## config.mk

```make
export PLATFORM = ihp-sg13g2
export DESIGN_NAME = mem_port_arbiter
export DESIGN_NICKNAME = d
export VERILOG_FILES = /design/src/rtl/mem_port_arbiter.sv
export SDC_FILE = /design/constraint.sdc
export NUM_CORES = 1
export LEC_CHECK = 0
export ABC_AREA = 0
export BUFFER_PORTS_ARGS = -buffer_cell sg13g2_buf_2
export CAP_MARGIN = 20
export CORE_AREA = 20 20 137 140
export DETAILED_ROUTE_END_ITERATION = 16
export DIE_AREA = 0 0 157 160
export PLACE_DENSITY = 0.9
export SLEW_MARGIN = 20
export SYNTH_ARGS = -nofsm -noshare
export SYNTH_HDL_FRONTEND = slang
export SYNTH_SLANG_ARGS = --single-unit
```

## constraint.sdc

```tcl
create_clock -name clk -period 1.1 [get_ports clk]
set_input_delay 0.22 -clock clk [delete_from_list [all_inputs] [get_ports clk]]
set_output_delay 0.22 -clock clk [all_outputs]
set_load 0.01 [all_outputs]
```

## src/rtl/mem_port_arbiter.sv

```systemverilog
// Purpose : shares one single-ported RAM between instruction fetch and load/store.
// Latency : grant is combinational (0 cycles); read data returns 1 cycle after grant.
// Backpressure: the losing requester simply stays un-granted and must hold its request.
//
// Ports:
//   clk, reset            single clock, synchronous active-high reset
//   i_req/i_addr          fetch request and byte address (low 2 bits ignored)
//   i_gnt                 fetch granted this cycle (combinational)
//   i_rvalid/i_rdata      registered fetch return, one cycle after i_gnt
//   d_req/d_we/d_addr/d_wdata  load/store request, direction, byte address, store data
//   d_gnt                 load/store granted this cycle (combinational)
//   d_rvalid/d_rdata      registered load return, one cycle after d_gnt on an aligned load
//   d_err                 registered pulse for a misaligned granted data access
//   m_we/m_a/m_wd/m_rd    RAM write enable, word address, write data, combinational read data
module mem_port_arbiter #(
  parameter int AW           = 6,
  parameter int DW           = 32,
  parameter int STARVE_LIMIT = 3
) (
  input  logic          clk,
  input  logic          reset,

  input  logic          i_req,
  input  logic [31:0]   i_addr,
  output logic          i_gnt,
  output logic          i_rvalid,
  output logic [DW-1:0] i_rdata,

  input  logic          d_req,
  input  logic          d_we,
  input  logic [31:0]   d_addr,
  input  logic [DW-1:0] d_wdata,
  output logic          d_gnt,
  output logic          d_rvalid,
  output logic [DW-1:0] d_rdata,
  output logic          d_err,

  output logic          m_we,
  output logic [AW-1:0] m_a,
  output logic [DW-1:0] m_wd,
  input  logic [DW-1:0] m_rd
);

  // Counter must be able to hold STARVE_LIMIT itself; guard the degenerate limit of 0.
  localparam int            SW         = (STARVE_LIMIT < 1) ? 1 : $clog2(STARVE_LIMIT + 1);
  localparam logic [SW-1:0] STARVE_MAX = SW'(STARVE_LIMIT);

  // ------------------------------------------------------------------
  // Address decode
  // ------------------------------------------------------------------
  logic [AW-1:0] i_idx;
  logic [AW-1:0] d_idx;
  logic          d_misaligned;

  assign i_idx        = i_addr[AW+1:2];
  assign d_idx        = d_addr[AW+1:2];
  assign d_misaligned = |d_addr[1:0];

  // Upper address bits wrap away and fetch byte offset is ignored by design.
  logic unused_addr_bits;
  assign unused_addr_bits = ^{i_addr[31:AW+2], i_addr[1:0], d_addr[31:AW+2]};

  // ------------------------------------------------------------------
  // Arbitration
  // ------------------------------------------------------------------
  logic [SW-1:0] starve_cnt;
  logic          fetch_starved;
  logic          fetch_wins;

  always_comb begin
    fetch_starved = (starve_cnt == STARVE_MAX);
    // Data normally wins a conflict; fetch wins only once it has been
    // denied STARVE_LIMIT cycles in a row.
    fetch_wins    = i_req & (~d_req | fetch_starved);
    i_gnt         = ~reset & fetch_wins;
    d_gnt         = ~reset & d_req & ~fetch_wins;
  end

  // ------------------------------------------------------------------
  // RAM drive
  // ------------------------------------------------------------------
  always_comb begin
    m_a  = i_gnt ? i_idx : d_idx;
    m_wd = d_wdata;
    // A misaligned store still consumes the slot but must not touch memory.
    m_we = d_gnt & d_we & ~d_misaligned;
  end

  // ------------------------------------------------------------------
  // Starvation counter: counts consecutive cycles fetch asked and lost.
  // ------------------------------------------------------------------
  always_ff @(posedge clk) begin
    if (reset) begin
      starve_cnt <= '0;
    end else if (i_gnt || !i_req) begin
      starve_cnt <= '0;
    end else if (!fetch_starved) begin
      starve_cnt <= starve_cnt + SW'(1);
    end
  end

  // ------------------------------------------------------------------
  // Read return path
  // ------------------------------------------------------------------
  logic d_load_ok;
  logic d_err_hit;
  logic i_rvalid_q;
  logic d_rvalid_q;
  logic d_err_q;

  assign d_load_ok = d_gnt & ~d_we & ~d_misaligned;
  assign d_err_hit = d_gnt & d_misaligned;

  always_ff @(posedge clk) begin
    if (reset) begin
      i_rvalid_q <= 1'b0;
      d_rvalid_q <= 1'b0;
      d_err_q    <= 1'b0;
      i_rdata    <= '0;
      d_rdata    <= '0;
    end else begin
      i_rvalid_q <= i_gnt;
      d_rvalid_q <= d_load_ok;
      d_err_q    <= d_err_hit;
      if (i_gnt) begin
        i_rdata <= m_rd;
      end
      if (d_load_ok) begin
        d_rdata <= m_rd;
      end
    end
  end

  // An access granted just before reset asserts must not report a response
  // during the reset cycle, so the strobes are masked by reset.
  assign i_rvalid = i_rvalid_q & ~reset;
  assign d_rvalid = d_rvalid_q & ~reset;
  assign d_err    = d_err_q & ~reset;

endmodule

```

**Yosys cells after proc, flatten, opt, wreduce, memory -nomap -nowiden**

Index checks and enable logic that the tools add are counted.

- Output and inout port bits: 108
- Register bits after elaboration: 69
- Word-level logic and storage cells: 31
- Input bits: 133

- Reductions and logical operators: 4
- Mux-type cells: 1
- $add $sub $neg: 1
- Eq/ne operators: 1
- Bitwise logic cells: 18

Operators by type and width:

| kind | number |
|---|---|
| $and A1 B1 Y1 | 12 |
| $mux W6 | 1 |
| $not A1 Y1 | 5 |
| $reduce_or A2 Y1 | 2 |
| $add A2 B1 Y2 const B | 1 |
| $eq A2 B2 Y1 const B | 1 |
| $logic_not A1 Y1 | 1 |
| $logic_or A1 B1 Y1 | 1 |
| $or A1 B1 Y1 | 1 |

**Longest topological paths before layout**

- Word-level depth: 7
- Gate-level depth with buffers: 6
- Depth with buffers taken out: 3

**Worst setup path after synthesis**

OpenSTA, ideal clock, no wires.

- Kind: input -> output
- Start point: input port reset
- End point: output port m_a[0]
- Slack: 0.071 ns
- Cell stages on the path: 6
- Data arrival time: 0.809 ns
- Cells stage by stage: buf_4 -> nand2b_1 -> a21o_1 -> buf_2 -> buf_4 -> mux2_1

- Word-level cells in the longest chain between the ends: 3

RTL lines:

| what | RTL line | source |
|---|---|---|
| start: declaration | 21 | `input logic reset,` |
| $not A1 Y1 | 75 | `i_gnt = ~reset & fetch_wins;` |
| $and A1 B1 Y1 | 75 |  |
| $mux W6 | 83 | `m_a = i_gnt ? i_idx : d_idx;` |
| end: declaration | 39 | `output logic [AW-1:0] m_a,` |

Every way passes these cells.

**Worst setup path after layout**

- Start point: register starve_cnt[1]
- End point: output port m_a[5]

- Word-level cells in the longest chain between the ends: 5

RTL lines:

| what | RTL line | source |
|---|---|---|
| start: declaration | 66 | `logic [SW-1:0] starve_cnt;` |
| start signal: assignment | 98 | `starve_cnt <= starve_cnt + SW'(1);` |
| $eq A2 B2 Y1 | 71 | `fetch_starved = (starve_cnt == STARVE_MAX);` |
| $or A1 B1 Y1 | 74 | `fetch_wins = i_req & (~d_req \| fetch_starved);` |
| $and A1 B1 Y1 | 74 |  |
| $and A1 B1 Y1 | 75 |  |
| $mux W6 | 83 |  |

Every way passes these cells.

==> qor.yml <==
status:
  outcome: "complete, but fails checks"
  violations: "fanout limit, setup timing"
floorplan:
  die-area_um2: 25120
  die_x_um: 157
  tap_cells: 0
  ios: 241
  die_y_um: 160
  coreArea_um2: 13670
  start_util_pct: 42.96
  rows: 31
route:
  drcViolationCount: 0
  metal3WireLength_mm: 4.618
  wire_per_inst_um: 25.06
  wl_metal4_um: 83
  via_count: 2287
  drt_iter0_drc: 113
  via_per_inst: 4.706
  routed_wl_mm: 12.18
  dr.pass1.iters: 4
  metal2Wirelength_mm: 7.478
  postRouteAntennaNets: 0
pwr:
  p_per_area_nw_per_um2: 727.3
  seqPwrFrac_pct: 61.2
  combPwrFrac_pct: 7.2
  p_leak_nw: 410.2
  peakVddDrop_uv: 14150
  p_sw_mw: 0.9175
  p_sw_share_pct: 15.87
  p_total_mw: 5.782
  p_int_mw: 4.864
  pwr-share-clk_pct: 31.6
final_layout:
  area_growth_pct: 35.41
  design_area_um2: 7951
  drive_gt1_share_pct: 33.74
  final_nets: 610
  diodes: 0
clock_network:
  tritoncts: "done"
  clk_pin_slew_ns: 0.03
  cts_buffer_depth: 2
  cts-htree-levels: 4
  cts_buffers: 17
  clock-sinks: 69
  root_buffer: "buf_4"
  clk_latency_ns: 0.33
place:
  post-place-ws_ns: -0.03085
  dp_hpwl_mm: 9.767
  dpl-instance-area_um2: 7328
  io_buffer_count: 126
  gp_congestion: 0.5331
global_routing:
  antenna_found_initial: 0
  grt_pass1_vias: 2476
  grt_pass1_wl_mm: 17.78
  grtUsageTotal_pct: 6.587
  grt_overflow: 0
  grt_max_degree: 17
timing:
  finClkSkew_ns: 0.002531
  fin_crit_ns: 1.233
  finalHoldViolCount: 0
  worst_slew_pin_slew_ns: 0.1851
  tns_ns: -2.193
  max-slew-margin-rel_pct: 92.62
  finalCritPeriodShare_pct: 112.1
  finalMaxSlewViolations: 0
  rsz0062_at_grt: "true"
  setup_violations: 40
  drv_fanout: 1
  max_clock_freq_mhz: 810.9
  worst_slack_ns: -0.1333
worst_setup_path:
  ff2ff_setup_slack_ns: -0.06
  worstPathCellList: "nand2_2 -> a21o_1 -> buf_8 -> mux2_1 -> buf_2"
  max_stage_delay_ns: 0.19
  cpMaxStageDelayCell: "dfrbpq_2"
  start_kind: "flop"
  regToRegEndpoint: "d_rdata[7]$_SDFFE_PP0P_"
  rr_startpoint: "starve_cnt[0]$_SDFFE_PP0N_"
  reg2reg_depth: 7
  arrival_ns: 1.01
  criticalPathCategory: "flop to output pin"
  worstPathRequired_ns: 0.88
  end_kind: "output pin"
  path_max_fanout: 7
synthesis:
  yosysUniqueCellTypes: 19
  syn-instance-count: 275
  syn-mean-instance-area_um2: 21.35
  syn-cell-area_um2: 5871
  ys_seq_area_share_pct: 57.57
  ys_ff_latch: 69
  yosysWarnings: 1
min_path:
  hold_depth: 3
  holdCritPathClass: "primary input to flop"
  min-delay-start: "i_req"
  hold-path-endpoint: "starve_cnt[1]$_SDFFE_PP0N_"
run:
  drv_cap: 0
[final cells by class]
cell class	count	area, um^2
fillers	727	5717
inverters	5	29.03
clock inverters	11	59.88
multi-input cells	151	2032
clock buffers	17	391.9
flip-flops and latches	69	3384
tie cells	69	500.8
repair buffers	164	1553
[synthesized netlist by cell type]
cell / n / area [um^2]
tiehi: 1 / 7.258
xnor2_1: 1 / 14.52
buf_1: 38 / 275.8
nor2b_1: 67 / 607.8
inv_1: 5 / 27.22
nor2b_2: 1 / 12.70
a21o_1: 1 / 12.70
dfrbpq_1: 69 / 3380
buf_4: 7 / 101.6
nand3b_1: 1 / 12.70
nor2_1: 4 / 29.03
nand3_1: 1 / 9.072
buf_8: 2 / 47.17
mux2_1: 70 / 1270
nand2b_1: 1 / 9.072
nor4_1: 1 / 10.89
nand2_1: 2 / 14.52
nand4_1: 1 / 10.89
buf_2: 2 / 18.14
[kinds of logic after synthesis]
family | Yosys count | synth area share, %
simple gates | 79 | 12.21
xor+xnor | 1 | 0.2472
flops | 69 | 57.57
mux | 70 | 21.63
compound gates | 1 | 0.2163
other cells | 1 | 0.1236
buf+inv | 54 | 8.004
[sequential cells by signal, summed over array words and instances (netlist names)]
name and flops:
i_rdata 32, d_err_q 1, d_rvalid_q 1, i_rvalid_q 1
d_rdata 32, starve_cnt 2
[timing repair]
action                                  CTS  global route
setup buffers                             6             7
endpoints found under the setup margin    8            50
hold buffers                              0             0
pin swaps                                 3             1
gates resized for setup                   9             4
[power groups by stage]
| stage | combinational [mW] | clock [mW] | sequential, mW |
|---|---|---|---|
| 3_5_place_dp | 0.399 | 0 | 3.57 |
| 4_1_cts | 0.409 | 1.88 | 3.54 |
| 6_report | 0.415 | 1.83 | 3.54 |
| 3_3_place_gp | 0.388 | 0 | 3.57 |
| 5_1_grt | 0.450 | 1.99 | 3.54 |
| 2_1_floorplan | 0.232 | 0 | 3.58 |
[worst max path at each step]
stage                                          start                  endpoint  depth (start not counted)  slack [ns]
final                     starve_cnt[1]$_SDFFE_PP0N_                    m_a[5]                          5       -0.13
after global placement                         reset   i_rdata[7]$_SDFFE_PP0P_                          6      -0.005
after floorplan                                reset                    m_a[0]                          6        0.07
after CTS                 starve_cnt[0]$_SDFFE_PP0N_                    m_a[5]                          5       -0.14
after detailed placement                       reset  i_rdata[11]$_SDFFE_PP0P_                          6       -0.03
after global routing      starve_cnt[0]$_SDFFE_PP0N_                    m_a[5]                          5       -0.21
[routing by layer]
layer	global-route usage (%)	part of all wire, %	vias to the layer above
Metal5	0	0	-
Metal4	0.2328	0.68	0
Metal3	9.327	38	32
Metal2	17.68	61	985
Metal1	-	-	1270
[placed cells by master (no fill, tap or decap), types with 4 or more instances in the layout]
master,netlist,layout
inv_1,5,15
buf_2,2,130
dfrbpq_1,69,67
buf_1,38,24
buf_4,7,5
tiehi,1,69
nor2b_1,67,67
nor2_1,4,4
buf_8,2,22
mux2_1,70,70
[through the flow]
stage	utilization, %	instances	hold WS, ns
4_1_cts	57.63	479	0.07286
6_report	58.17	486	0.08705
2_1_floorplan	-	343	0.2667
3_3_place_gp	53.62	445	0.2803
5_1_grt	58.17	486	0.06183
3_5_place_dp	53.62	445	0.2865
[critical path, delay by kind of cell, from the launching register on]
kind	cells	cell delay, ns
buf+inv	2	0.18
compound gates	1	0.13
mux	1	0.14
simple gates	1	0.05
flops	1	0.19
(Power assumes the default switching activity.)
